===== src/rtl/id_ex_stage.sv =====
`default_nettype none
// ============================================================================
// id_ex_stage : LEGv8 ID/EX register with ALU-control decode and forwarding
// Revision    : 1.0
// ============================================================================
module id_ex_stage #(
  parameter int DATA_W   = 64,
  parameter int REG_W    = 5,
  parameter int ZERO_REG = 31
) (
  input  logic              clk,
  input  logic              rst_n,
  input  logic              hold,
  input  logic              flush,
  input  logic              id_valid,
  input  logic [DATA_W-1:0] id_rd1,
  input  logic [DATA_W-1:0] id_rd2,
  input  logic [DATA_W-1:0] id_imm,
  input  logic [REG_W-1:0]  id_rn,
  input  logic [REG_W-1:0]  id_rm,
  input  logic [REG_W-1:0]  id_rd,
  input  logic [1:0]        id_alu_op,
  input  logic [10:0]       id_opcode,
  input  logic              id_alu_src,
  input  logic              id_reg_write,
  input  logic              id_mem_read,
  input  logic              id_mem_write,
  input  logic              id_mem_to_reg,
  input  logic              id_branch,
  input  logic              exmem_reg_write,
  input  logic [REG_W-1:0]  exmem_rd,
  input  logic [DATA_W-1:0] exmem_result,
  input  logic              memwb_reg_write,
  input  logic [REG_W-1:0]  memwb_rd,
  input  logic [DATA_W-1:0] memwb_data,
  output logic              load_use_stall,
  output logic [DATA_W-1:0] alu_in1,
  output logic [DATA_W-1:0] alu_in2,
  output logic [3:0]        alu_cnt,
  output logic [DATA_W-1:0] ex_store_data,
  output logic              ex_valid,
  output logic              ex_reg_write,
  output logic              ex_mem_read,
  output logic              ex_mem_write,
  output logic              ex_mem_to_reg,
  output logic              ex_branch,
  output logic [REG_W-1:0]  ex_rd,
  output logic [DATA_W-1:0] ex_imm
);

  localparam logic [REG_W-1:0] C_ZERO   = REG_W'(ZERO_REG);
  localparam logic [10:0]      C_OP_ADD = 11'b10001011000;
  localparam logic [10:0]      C_OP_SUB = 11'b11001011000;
  localparam logic [10:0]      C_OP_AND = 11'b10001010000;
  localparam logic [10:0]      C_OP_ORR = 11'b10101010000;

  logic              r_valid, r_reg_write, r_mem_read, r_mem_write;
  logic              r_mem_to_reg, r_branch, r_alu_src;
  logic [3:0]        r_alu_cnt;
  logic [REG_W-1:0]  r_rn, r_rm, r_rd;
  logic [DATA_W-1:0] r_rd1, r_rd2, r_imm;

  logic [3:0]        w_alu_cnt;
  logic              w_stall;
  logic              w_ctl_en;
  logic [DATA_W-1:0] w_fwd_a, w_fwd_b;

  always_comb begin
    w_alu_cnt = 4'b0010;
    case (id_alu_op)
      2'b00: w_alu_cnt = 4'b0010;
      2'b01: w_alu_cnt = 4'b0111;
      2'b11: w_alu_cnt = 4'b0010;
      default: begin
        case (id_opcode)
          C_OP_ADD: w_alu_cnt = 4'b0010;
          C_OP_SUB: w_alu_cnt = 4'b0110;
          C_OP_AND: w_alu_cnt = 4'b0000;
          C_OP_ORR: w_alu_cnt = 4'b0001;
          default:  w_alu_cnt = 4'b0111;
        endcase
      end
    endcase
  end

  // A load in EX whose destination is read by the ID instruction must wait a cycle.
  assign w_stall = r_valid & r_mem_read & (r_rd != C_ZERO) & id_valid &
                   ((id_rn == r_rd) | (id_rm == r_rd));
  assign w_ctl_en = id_valid;

  always_ff @(posedge clk or negedge rst_n) begin
    if (!rst_n) begin
      r_valid      <= 1'b0;
      r_reg_write  <= 1'b0;
      r_mem_read   <= 1'b0;
      r_mem_write  <= 1'b0;
      r_mem_to_reg <= 1'b0;
      r_branch     <= 1'b0;
      r_alu_src    <= 1'b0;
      r_alu_cnt    <= 4'b0000;
      r_rn         <= '0;
      r_rm         <= '0;
      r_rd         <= '0;
      r_rd1        <= '0;
      r_rd2        <= '0;
      r_imm        <= '0;
    end else if (flush || (!hold && w_stall)) begin
      // Bubble: only the control bits matter downstream, data fields are left as-is.
      r_valid      <= 1'b0;
      r_reg_write  <= 1'b0;
      r_mem_read   <= 1'b0;
      r_mem_write  <= 1'b0;
      r_mem_to_reg <= 1'b0;
      r_branch     <= 1'b0;
      r_alu_src    <= 1'b0;
    end else if (!hold) begin
      r_valid      <= id_valid;
      r_reg_write  <= w_ctl_en & id_reg_write;
      r_mem_read   <= w_ctl_en & id_mem_read;
      r_mem_write  <= w_ctl_en & id_mem_write;
      r_mem_to_reg <= w_ctl_en & id_mem_to_reg;
      r_branch     <= w_ctl_en & id_branch;
      r_alu_src    <= w_ctl_en & id_alu_src;
      r_alu_cnt    <= w_alu_cnt;
      r_rn         <= id_rn;
      r_rm         <= id_rm;
      r_rd         <= id_rd;
      r_rd1        <= id_rd1;
      r_rd2        <= id_rd2;
      r_imm        <= id_imm;
    end
  end

  always_comb begin
    w_fwd_a = r_rd1;
    if (exmem_reg_write && (exmem_rd == r_rn) && (r_rn != C_ZERO))
      w_fwd_a = exmem_result;
    else if (memwb_reg_write && (memwb_rd == r_rn) && (r_rn != C_ZERO))
      w_fwd_a = memwb_data;
  end

  always_comb begin
    w_fwd_b = r_rd2;
    if (exmem_reg_write && (exmem_rd == r_rm) && (r_rm != C_ZERO))
      w_fwd_b = exmem_result;
    else if (memwb_reg_write && (memwb_rd == r_rm) && (r_rm != C_ZERO))
      w_fwd_b = memwb_data;
  end

  assign load_use_stall = w_stall;
  assign alu_in1        = w_fwd_a;
  assign alu_in2        = r_alu_src ? r_imm : w_fwd_b;
  assign ex_store_data  = w_fwd_b;
  assign alu_cnt        = r_alu_cnt;
  assign ex_valid       = r_valid;
  assign ex_reg_write   = r_reg_write;
  assign ex_mem_read    = r_mem_read;
  assign ex_mem_write   = r_mem_write;
  assign ex_mem_to_reg  = r_mem_to_reg;
  assign ex_branch      = r_branch;
  assign ex_rd          = r_rd;
  assign ex_imm         = r_imm;

endmodule
`default_nettype wire


===== config.mk =====
export PLATFORM = ihp-sg13g2
export DESIGN_NAME = id_ex_stage
export DESIGN_NICKNAME = d
export VERILOG_FILES = /design/src/rtl/id_ex_stage.sv
export SDC_FILE = /design/constraint.sdc
export NUM_CORES = 1
export LEC_CHECK = 0
export ABC_AREA = 1
export BUFFER_PORTS_ARGS = -buffer_cell sg13g2_buf_2
export CAP_MARGIN = 20
export CORE_AREA = 18 18 215 413
export CTS_CLUSTER_SIZE = 5
export DETAILED_ROUTE_END_ITERATION = 10
export DIE_AREA = 0 0 233 431
export PLACE_DENSITY = 0.63
export SYNTH_ARGS = -nofsm -noshare
export SYNTH_HDL_FRONTEND = slang
export SYNTH_SLANG_ARGS = --single-unit

===== constraint.sdc =====
create_clock -name clk -period 3.1 [get_ports clk]
set_clock_uncertainty 0.2 [all_clocks]
set_input_delay 0.31 -clock clk [delete_from_list [all_inputs] [get_ports clk]]
set_output_delay 0.31 -clock clk [all_outputs]
set_load 0.005 [all_outputs]

[Word-level counts from Yosys, hierarchy flattened]
Cells that the tools add are included.
Storage, ports and cells
  bits in registers: 218
  bits of input ports: 371
Operators by class
  equal/unequal tests: 16
  muxes and demuxes: 21
  bitwise operators: 13
  reduce and logical (&&, ||, !) cells: 14
Operators with widths (count)
  two-way mux 64 bit: 5
  == test 11 bit, second input constant: 4
  == test 5 bit: 6
  != test 5 bit, second input constant: 3
  two-way mux 1 bit: 14
  case mux 3 bit (4 select lines): 1
  bitwise AND 1 bit: 10
  logical AND 1 bit: 9
  case mux 3 bit (2 select lines): 1
  == test 2 x 1 -> 1 bit, second input constant: 1
  == test 2 bit, second input constant: 1
  zero test 2 bit: 1
  != test 2 x 1 -> 1 bit, second input constant: 1
  inverter 1 bit: 2
  AND reduction 2 bit: 1
  OR reduction 2 bit: 1
  zero test 1 bit: 1
  logical OR 1 bit: 1
  OR 1 bit: 1

[Logic depth before layout (Yosys ltp)]
Gate-level depths: netlist (run 1).
  depth after elaboration: 8
  gate-level depth with buffers: 14
  gate-level depth less buffers: 9

[Least setup slack after synthesis (run 1)]
No wires, ideal clock.
  kind: input -> output
  from: input port memwb_rd[0]
  to: output port alu_in2[10]
  arrival time: 1018 ps
  required time: 2590 ps
  setup slack: 1572 ps
  stages on the path: 11
  cells stage by stage: inv_1 -> nand2_1 -> nand3_1 -> nor2_2 -> nand2_2 -> buf_8 -> buf_16 -> nand2_2 -> nand3_1 -> nand3_1 -> nand2_1
Between the ends
  longest elaborated chain between the ends: 6
Ends and longest elaborated chain
  from (decl): RTL line 34  | input logic [REG_W-1:0] memwb_rd,
  == test 5 bit: RTL line 146  | else if (memwb_reg_write && (memwb_rd == r_rm) && (r_rm != C_ZERO))
  logical AND 1 bit (2 in a row): RTL line 146
  two-way mux 64 bit: RTL line 146
  two-way mux 64 bit: RTL line 144  | if (exmem_reg_write && (exmem_rd == r_rm) && (r_rm != C_ZERO))
  two-way mux 64 bit: RTL line 152  | assign alu_in2 = r_alu_src ? r_imm : w_fwd_b;
  to (decl): RTL line 38  | output logic [DATA_W-1:0] alu_in2,
Every way passes these cells.

[Worst setup path after layout (run 1)]
  from: register r_rn[3]
  to: output port alu_in1[25]
Between the ends
  longest elaborated chain between the ends: 5
Ends and longest elaborated chain
  from (decl): RTL line 60  | logic [REG_W-1:0] r_rn, r_rm, r_rd;
  from (signal assigned): RTL line 125  | r_rn <= id_rn;
  == test 5 bit: RTL line 138  | else if (memwb_reg_write && (memwb_rd == r_rn) && (r_rn != C_ZERO))
  logical AND 1 bit (2 in a row): RTL line 138
  two-way mux 64 bit: RTL line 138
  two-way mux 64 bit (*): RTL line 136  | if (exmem_reg_write && (exmem_rd == r_rn) && (r_rn != C_ZERO))
  to (decl): RTL line 37  | output logic [DATA_W-1:0] alu_in1,
Mark *: on every way between the ends. The rest lies on a longest branch, timed or not.

==> results.md, run 1 <==
* Area growth, synth to finish at 30.85%
* DR iter-0 viols at 989
* Clock slew at reported path FFs at 0.02 ns
* Residual DRC at 0
* Worst slew pin tran at 0.4675 ns
* RR Startpoint: ex_rd[2]
* Share of cells above drive strength 1 at 0.3981
* Yosys cell types at 25
* Internal power at 7.781 mW
* Mapped Cells at 2084
* Nets@finish at 3382
* Top_reg_cell synth: dfrbpq_1
* Type of the worst setup path: flip-flop to output pin
* Number of top-level pins at 643
* Worst slack, placed at 0.7164 ns
* VDD IR max at 14.28 mV
* Reg2Reg Setup Slack at 0.93 ns
* Commonest cells post-synth: nand2_2, nand3_1, nand2_1
* Worst reg2reg path depth at 12
* Sequential share of power at 0.436
* CTS Buffer Depth at 3
* Sequential fraction of the synthesis area at 0.3577
* Die Span X at 233 microns
* Area leader, netlist: dfrbpq_1
* Switching share of power at 0.2270
* Outcome: finished clean
* Fin util at 0.5038
* Overall routing resource usage at 0.1229
* Final worst slack at 0.5170 ns
* CTS tree: built
* FF-to-FF End: ex_imm[60]
* Maxcap violations at 0
* Clock Latency Late Sink at 0.27 ns
* Layout fillers at 4637
* Syn Area/Cell at 14.26 sq um
* Core ar. at 0.07718 sq mm
* Worst setup EP type: output pin
* Synth warnings at 1
* First-pass GRT wire length at 137600 microns
* Syn nets at 2455
* Leakage at 2672 nW
* Setup TNS at 0 ns
* RSZ-0062 raised after global routing: false
* CTS Buf Count at 53
* Chip height at 431 microns
* Initial core utilization at 0.3850
* CP Max Fanout at 8
* Hold Fails Final Rpt at 0
* First drt pass iteration count at 5
* Total clock sinks at 217
* Synth Cell Area at 0.02972 sq mm
* Largest net degree at the start of global routing at 9
* Type of origin of the critical path: flip-flop
* Routed Antenna Nets at 0
* Cts repair resizes at 0
* Power Density at 258.9 mW/mm^2
* CTS H-tree lvls at 3
* WP data arrival at 2.07 ns
* Global placer's final weighted congestion at 0.6177
* HPWL Detailed at 81350 microns
* Port-buffer cells at 641
* Vias/cell at 5.763
* Relative slew slack at 0.8136
* Pins over their slew limit at 0
* Initial antenna violation count at 0
* Routed WL per cell at 32.10 microns
* Seq cells post-synth at 217
* Vias at 17370
* ANT cells at 0
* Vias in the first global route at 18080
* Root Buffer: buf_16
* Share of the synthesized area in the top cell type at 0.3577
* Total grt overflow at 0
* Row cnt at 104
* Max-fanout violation count at 0
* Clock Power Share at 0.374
* Max Clk Rate at 0.3871 GHz
* Setup violators final at 0
* Period minus WS final at 2.583 ns
* Postcts setup bufs at 0
* Logic pwr share at 0.190
* # Taps at 0
* Critical Path RT at 2.59 ns
* Critical path origin: r_rn[3]
* Final Cycle Share at 0.8332
* Final wirelength at 96750 microns
* Crit path to: alu_in1[25]
* Synth top area cells: dfrbpq_1, nand2_2, nand3_1
* Top-count cell post-synth: nand2_2
* Total die area at 0.1004 sq mm
* Net Sw Power at 2.285 mW
* Worst Hold Class: input pin to flip-flop
layout by cell type (no fill, tap or decap), types with 57 or more instances in the layout:
master         instances
buf_2                653
nand2_2              469
nand3_1              332
buf_1                287
nand2_1              255
nand4_1              217
dfrbpq_1             217
inv_1                144
dlygate4sd3_1        123
o21ai_1               67
nand2b_1              66
and2_1                64
buf_16                57
cells by family (layout without fill, tap and decap cells):
group / after synthesis / count (layout) / share of synthesized area
AOI/OAI and AO/OA: 71 / 71 / 0.02180
DFF: 217 / 217 / 0.3577
other: 1 / 1 / 0.0002442
xor gates and xnor gates: 20 / 20 / 0.009769
and+or+nand+nor: 1429 / 1429 / 0.4628
buffers and inverters: 346 / 1276 / 0.1477
critical path, stage by stage, from the launching register on:
cell and delay, ns:
dfrbpq_1 0.22, inv_1 0.09, nand2_1 0.05, nand3_1 0.11
nor2_2 0.26, nand2_1 0.30, buf_2 0.20, buf_1 0.19
nand2b_1 0.08, nand3_1 0.10, o21ai_1 0.08, buf_2 0.12
how the worst min path moves through the flow:
stage          slack, ns        end       start  depth (start not counted)
2_1_floorplan       0.06  r_rd1[18]   r_rd1[18]                          2
3_3_place_gp        0.07  r_rd1[42]   r_rd1[42]                          2
3_5_place_dp        0.08  r_rd1[24]   r_rd1[24]                          2
4_1_cts          0.00004   ex_rd[1]    id_rd[1]                          3
5_1_grt           0.0004   r_rd2[5]   id_rd2[5]                          3
6_report            0.04  r_rd2[39]  id_rd2[39]                          3
area by class of cell:
cell class                 instances  area, sq um  area share
multi-input combinational       1520        14690      0.3778
timing repair buffer            1070        10140      0.2606
inverter                         148        812.9     0.02090
sequential                       217        10630      0.2734
tie                                1        7.258   0.0001866
clock buffer                      58         2609     0.06710
routing by layer:
layer / track usage / routed length [microns] / up-vias
Metal4: 0.001604 / 2251 / 10
Metal3: 0.2377 / 53380 / 366
Metal1: - / - / 8895
Metal5: 0 / 53 / -
Metal2: 0.2522 / 41070 / 8098
through the flow:
stage	area, sq um	hold slack [ns]	total power, mW	cells
floorplan	29720	0.06258	5.381	2084
global placement	34270	0.07368	6.167	2833
detailed placement	34270	0.07617	6.189	2833
CTS	38790	0.00003531	10.05	3008
global route	38880	0.0004394	10.39	3014
finish	38880	0.03604	10.07	3014
power groups by stage:
stage          clock, mW  sequential, mW  combinational, mW
2_1_floorplan          0            4.34               1.04
3_3_place_gp           0            4.41               1.76
3_5_place_dp           0            4.41               1.78
4_1_cts             3.78            4.39               1.89
5_1_grt             3.90            4.42               2.07
6_report            3.77            4.39               1.91
what timing repair did:
action / CTS / global route
hold buffers: 117 / 6
setup endpoints to repair: 0 / 0
hold endpoints to repair: 117 / 6
No activity file was read; power rests on OpenSTA's default activity.
==> inputs of run 2 (changes only) <==
- PLACE_DENSITY: 0.63 -> 0.66
- clock period: 3.1 -> 2.1 ns (I/O delays scaled with it)
==> run 2 against run 1 <==
Final cell count grew 5.4%. Register-to-register slack got worse by 0.73 ns. Via count up 7.8%. Total power rose by 52%. Sequential cell count did not move. Count of clock-buffer cells in the layout did not move. Critical path type unchanged. Critical endpoint is now ex_store_data[44]. Largest cell class unchanged.
==> results.md, run 2 (same netlist as run 1, synthesis figures left out) <==
* Clock Latency Late Sink at 0.28 ns
* Routed Antenna Nets at 0
* Final wirelength at 103700 microns
* Switching share of power at 0.2312
* Pins over their slew limit at 0
* Global placer's final weighted congestion at 0.6396
* Period minus WS final at 2.056 ns
* Type of origin of the critical path: flip-flop
* ANT cells at 0
* Setup violators final at 0
* Max-fanout violation count at 0
* VDD IR max at 12.98 mV
* Clock Power Share at 0.366
* Initial core utilization at 0.3850
* Clock slew at reported path FFs at 0.03 ns
* Area growth, synth to finish at 42.70%
* Root Buffer: buf_16
* Fin util at 0.5494
* Layout fillers at 4276
* Commonest non-fill, non-tap cell in the layout: buf_2
* Final worst slack at 0.04414 ns
* CP Max Fanout at 7
* Total clock sinks at 217
* Crit-path leading delay family: buffers and inverters
* Post-Layout Cell Count at 3178
* Multi-input logic area at 0.01472 sq mm
* Leakage at 2570 nW
* Logic pwr share at 0.210
* Port-buffer cells at 641
* Most frequent cells in the layout: buf_2, nand2_2, nand3_1
* Crit-path cells: nand3_1, nor2_2, nor3_1, nand2_2, buf_4, buf_8, buf_2, buf_4, nand3_1, buf_1, and2_1, buf_2
* Nets@finish at 3546
* Die Span X at 233 microns
* WP data arrival at 1.65 ns
* Worst slack, placed at 0.08127 ns
* Design Power at 15.31 mW
* Final Cycle Share at 0.9790
* Net Sw Power at 3.540 mW
* Initial antenna violation count at 0
* Max Clk Rate at 0.4864 GHz
* CTS Buffer Depth at 3
* Core ar. at 0.07718 sq mm
* Internal power at 11.77 mW
* Maxcap violations at 0
* Largest net degree at the start of global routing at 9
* Vias/cell at 5.891
* CTS H-tree lvls at 3
* Overall routing resource usage at 0.1308
* Worst setup EP type: output pin
* Type of the worst setup path: flip-flop to output pin
* CTS Buf Count at 53
* Power Density at 361.1 mW/mm^2
* Hold Fails Final Rpt at 0
* Relative slew slack at 0.8761
* Row cnt at 104
* Total die area at 0.1004 sq mm
* RSZ-0062 raised after global routing: true
* First drt pass iteration count at 5
* CP Buf/Inv Count at 6
* Routed WL per cell at 32.63 microns
* Max stage delay on crit path at 0.21 ns
* Outcome: finished clean
* Reg2Reg Setup Slack at 0.20 ns
* First-pass GRT wire length at 146500 microns
* Number of top-level pins at 643
* Worst Hold Class: input pin to flip-flop
* Share of cells above drive strength 1 at 0.4229
* Placed cell count at 2868
* DR iter-0 viols at 1370
* Worst slew pin tran at 0.3107 ns
* Reg area at 0.01065 sq mm
* Vias in the first global route at 19010
* Critical Path RT at 1.69 ns
* Sequential share of power at 0.424
* Residual DRC at 0
* Vias at 18720
* # Taps at 0
* HPWL Detailed at 83020 microns
* Total grt overflow at 0
* CTS tree: built
* Chip height at 431 microns
* CP max stage cell: dfrbpq_2
* Setup TNS at 0 ns
==> run 2: changes by cell type in the layout (fill, tap and decap cells not counted), moves of 3 or more <==
cell,change
nand2_1,-3
buf_2,+53
dfrbpq_1,-11
dfrbpq_2,+11
buf_1,-53
buf_16,+13
nand2_2,+3
dlygate4sd3_1,+92
buf_4,+14
buf_8,+45
inv_4,+4
==> run 2: through the flow <==
stage	hold slack (ns)	cell area, sq um
5_1_grt	0.02132	42400
2_1_floorplan	0.06258	29720
4_1_cts	0.002410	41040
3_5_place_dp	0.07656	34800
6_report	0.04504	42400
3_3_place_gp	0.07393	34800
==> run 2: path summary, 6_finish.rpt <==
path                                 from                 to  depth (start not counted)
worst max-delay path              r_rm[3]  ex_store_data[44]                         12
worst min-delay path                flush       ex_reg_write                          4
worst max register to register   ex_rd[3]          r_rd1[26]                         11
worst min register to register  r_rd1[42]          r_rd1[42]                          2
max in group asynchronous           rst_n            r_rm[3]                          5
min in group asynchronous           rst_n         ex_imm[14]                          2
==> run 2: layer usage <==
layer	vias to the layer above	wire [microns]	GRT usage
Metal5	-	220	0
Metal4	23	3974	0.004379
Metal3	666	54180	0.2430
Metal2	8775	45320	0.2784
Metal1	9258	-	-
==> run 2: power groups by stage <==
stage | clock (mW) | sequential, mW | combinational, mW
2_1_floorplan | 0 | 6.41 | 1.54
3_3_place_gp | 0 | 6.50 | 2.66
3_5_place_dp | 0 | 6.51 | 2.69
4_1_cts | 5.62 | 6.48 | 2.98
5_1_grt | 5.79 | 6.53 | 3.45
6_report | 5.60 | 6.50 | 3.21
==> run 2: worst min-delay path, delay by kind of cell <==
family / cells / cell delay [ns]
buf+inv: 1 / 0.06
simple gates: 3 / 0.22
==> run 2: final cells by class <==
type,instances,area share
Sequential cell,217,0.2512
Clock buffer,58,0.06153
Tie cell,1,0.0001712
Inverter,148,0.01960
Timing Repair Buffer,1234,0.3204
Multi-Input combinational cell,1520,0.3471
==> run 2: what timing repair did <==
| action | 4_1_cts | 5_1_grt |
|---|---|---|
| setup buffers | 5 | 34 |
| pin swaps | 2 | 34 |
| endpoints found under the hold margin | 218 | 0 |
| gates resized for setup | 32 | 172 |
| endpoints found under the setup margin | 167 | 188 |
| hold buffers | 215 | 0 |
==> inputs of run 3 (changes only) <==
- CORE_AREA: 18 18 215 413 -> 18 18 195 374
- DIE_AREA: 0 0 233 431 -> 0 0 213 392
- GPL_TIMING_DRIVEN: default -> 0
- PLACE_DENSITY: 0.66 -> 0.79
==> run 3 against run 2 <==
The flow now finishes with violations (negative setup slack). Final cell count up 3.4%. Worst hold slack better by 0.039 ns. Die area down 17%. Sequential power about the same. Non-clock buffer count up 107. Setup slack worse by 0.085 ns. Design area up 11%. Wire length up 27%. Largest power group unchanged.
==> results.md, run 3 (same netlist as run 1, synthesis figures left out) <==
* Pins over their slew limit at 0
* Vias at 22080
* Worst setup EP type: output pin
* Nets@finish at 3653
* Relative slew slack at 0.8190
* Global placer's final weighted congestion at 0.6323
* Failing checks: negative setup slack
* CTS Buffer Depth at 3
* Hold Slack at 0.08392 ns
* Area growth, synth to finish at 59.07%
* Routed WL per cell at 40.20 microns
* Clock Latency Late Sink at 0.27 ns
* CTS tree: built
* Critical path origin: r_rm[2]
* Initial antenna violation count at 1
* Maxcap violations at 0
* Max Clk Rate at 0.4671 GHz
* Fin util at 0.7612
* RSZ-0062 raised after global routing: true
* HP Start: r_rd1[5]
* First-pass GRT wire length at 179000 microns
* Final worst slack at -0.04072 ns
* Root Buffer: buf_16
* Outcome: finished, violations left
* HPWL Detailed at 98700 microns
* Power Density at 338.9 mW/mm^2
* Crit-path cells: buf_1, nand2_1, nor2_2, nor2_2, nand2_2, buf_8, buf_16, buf_16, buf_16, buf_16, buf_1, nand2_2, nand3_1, nand3_1, nand2_1, buf_2
* Die Span X at 213 microns
* Type of origin of the critical path: flip-flop
* Residual DRC at 0
* RR Startpoint: ex_rd[3]
* Commonest non-fill, non-tap cell in the layout: buf_2
* Worst slew pin tran at 0.4537 ns
* Share of cells above drive strength 1 at 0.4508
* CTS H-tree lvls at 3
* Crit-path leading delay family: buffers and inverters
* Routed Antenna Nets at 0
* CP Max Fanout at 8
* Vias/cell at 6.721
* CP max stage cell: dfrbpq_2
* Most frequent cells in the layout: buf_2, nand2_2, nand3_1
* Largest net degree at the start of global routing at 9
* WP data arrival at 1.73 ns
* Max stage delay on crit path at 0.20 ns
* First drt pass iteration count at 5
* CP most frequent cell: buf_16
* Row cnt at 93
* Total clock sinks at 217
* Final wirelength at 132000 microns
* Hold Fails Final Rpt at 0
* Max-fanout violation count at 0
* Type of the worst setup path: flip-flop to output pin
* Worst Hold Class: flip-flop to flip-flop
* Setup violators final at 2
* CP Buf/Inv Count at 8
* Total die area at 0.08350 sq mm
* Clock slew at reported path FFs at 0.02 ns
* Number of top-level pins at 643
* # Taps at 0
* Vias in the first global route at 20590
* DR iter-0 viols at 2666
* Period minus WS final at 2.141 ns
* Chip height at 392 microns
* Total grt overflow at 0
* Overall routing resource usage at 0.1987
* Initial core utilization at 0.4786
* ANT cells at 0
* Final Cycle Share at 1.019
* CTS Buf Count at 53
* Leakage at 1517 nW
* VDD IR max at 7.896 mV
* Critical Path RT at 1.69 ns
* Port-buffer cells at 641
* Core ar. at 0.06210 sq mm
[run 3: per-layer routing]
| layer | wire length (microns) | track usage |
|---|---|---|
| Metal2 | 60520 | 0.4876 |
| Metal3 | 50970 | 0.2728 |
| Metal4 | 19960 | 0.06231 |
| Metal5 | 589 | 0.00008396 |
[run 3: area by class of cell]
class / instances / area (sq um)
Buffer: 187 / 4244
Fill cell: 2420 / 14830
Clock buffer: 58 / 2609
Sequential cell: 217 / 10650
Timing Repair Buffer: 1154 / 14140
Inverter: 148 / 820.1
Tie cell: 1 / 7.258
Multi-Input combinational cell: 1520 / 14800
[run 3: path summary, 6_finish.rpt]
check | to | slack [ns] | depth (start not counted)
max | alu_in2[10] | -0.04 | 16
min | r_rd1[5] | 0.08 | 2
max reg2reg | r_rd2[38] | 0.13 | 14
min reg2reg | r_rd1[5] | 0.08 | 2
max in group asynchronous | r_rd1[14] | 0.31 | 7
min in group asynchronous | r_rd1[4] | 0.37 | 3
[run 3: worst reg2reg max path, stage delays in order, from the launching register on]
cell and delay (ns):
dfrbpq_1 0.20, buf_8 0.09, xor2_1 0.11, nor2_2 0.05, nand2_2 0.04, nand2_2 0.05
nand2_2 0.04, buf_8 0.07, buf_1 0.08, buf_8 0.09, buf_2 0.20, buf_2 0.16
buf_1 0.19, nand4_1 0.21, nand2_2 0.07
[run 3: stage by stage]
| step | setup WS [ns] | TNS, ns | instance area, sq um | instances | power [mW] |
|---|---|---|---|---|---|
| after floorplan | 0.7035 | 0 | 29720 | 2084 | 7.943 |
| after global placement | -1.339 | -258.49 | 35530 | 2725 | 9.335 |
| after detailed placement | -0.5876 | -104.20 | 37110 | 2942 | 9.525 |
| after CTS | -0.07739 | -0.4661 | 44750 | 3236 | 15.52 |
| after global routing | -0.1622 | -9.255 | 47270 | 3285 | 16.39 |
| final | -0.04072 | -0.04428 | 47270 | 3285 | 16.02 |
[run 3: power by group]
group / switching [mW] / internal [mW] / total (mW)
logic: 1.86 / 2.00 / 3.86
registers: 0.303 / 6.18 / 6.48
clock network: 1.71 / 3.97 / 5.68
[run 3: what timing repair did]
item | CTS | global route
hold endpoints to repair | 214 | 0
hold buffers | 214 | 0
setup endpoints to repair | 357 | 300
pin swaps | 41 | 112
setup buffers | 26 | 56
resized for setup | 225 | 195
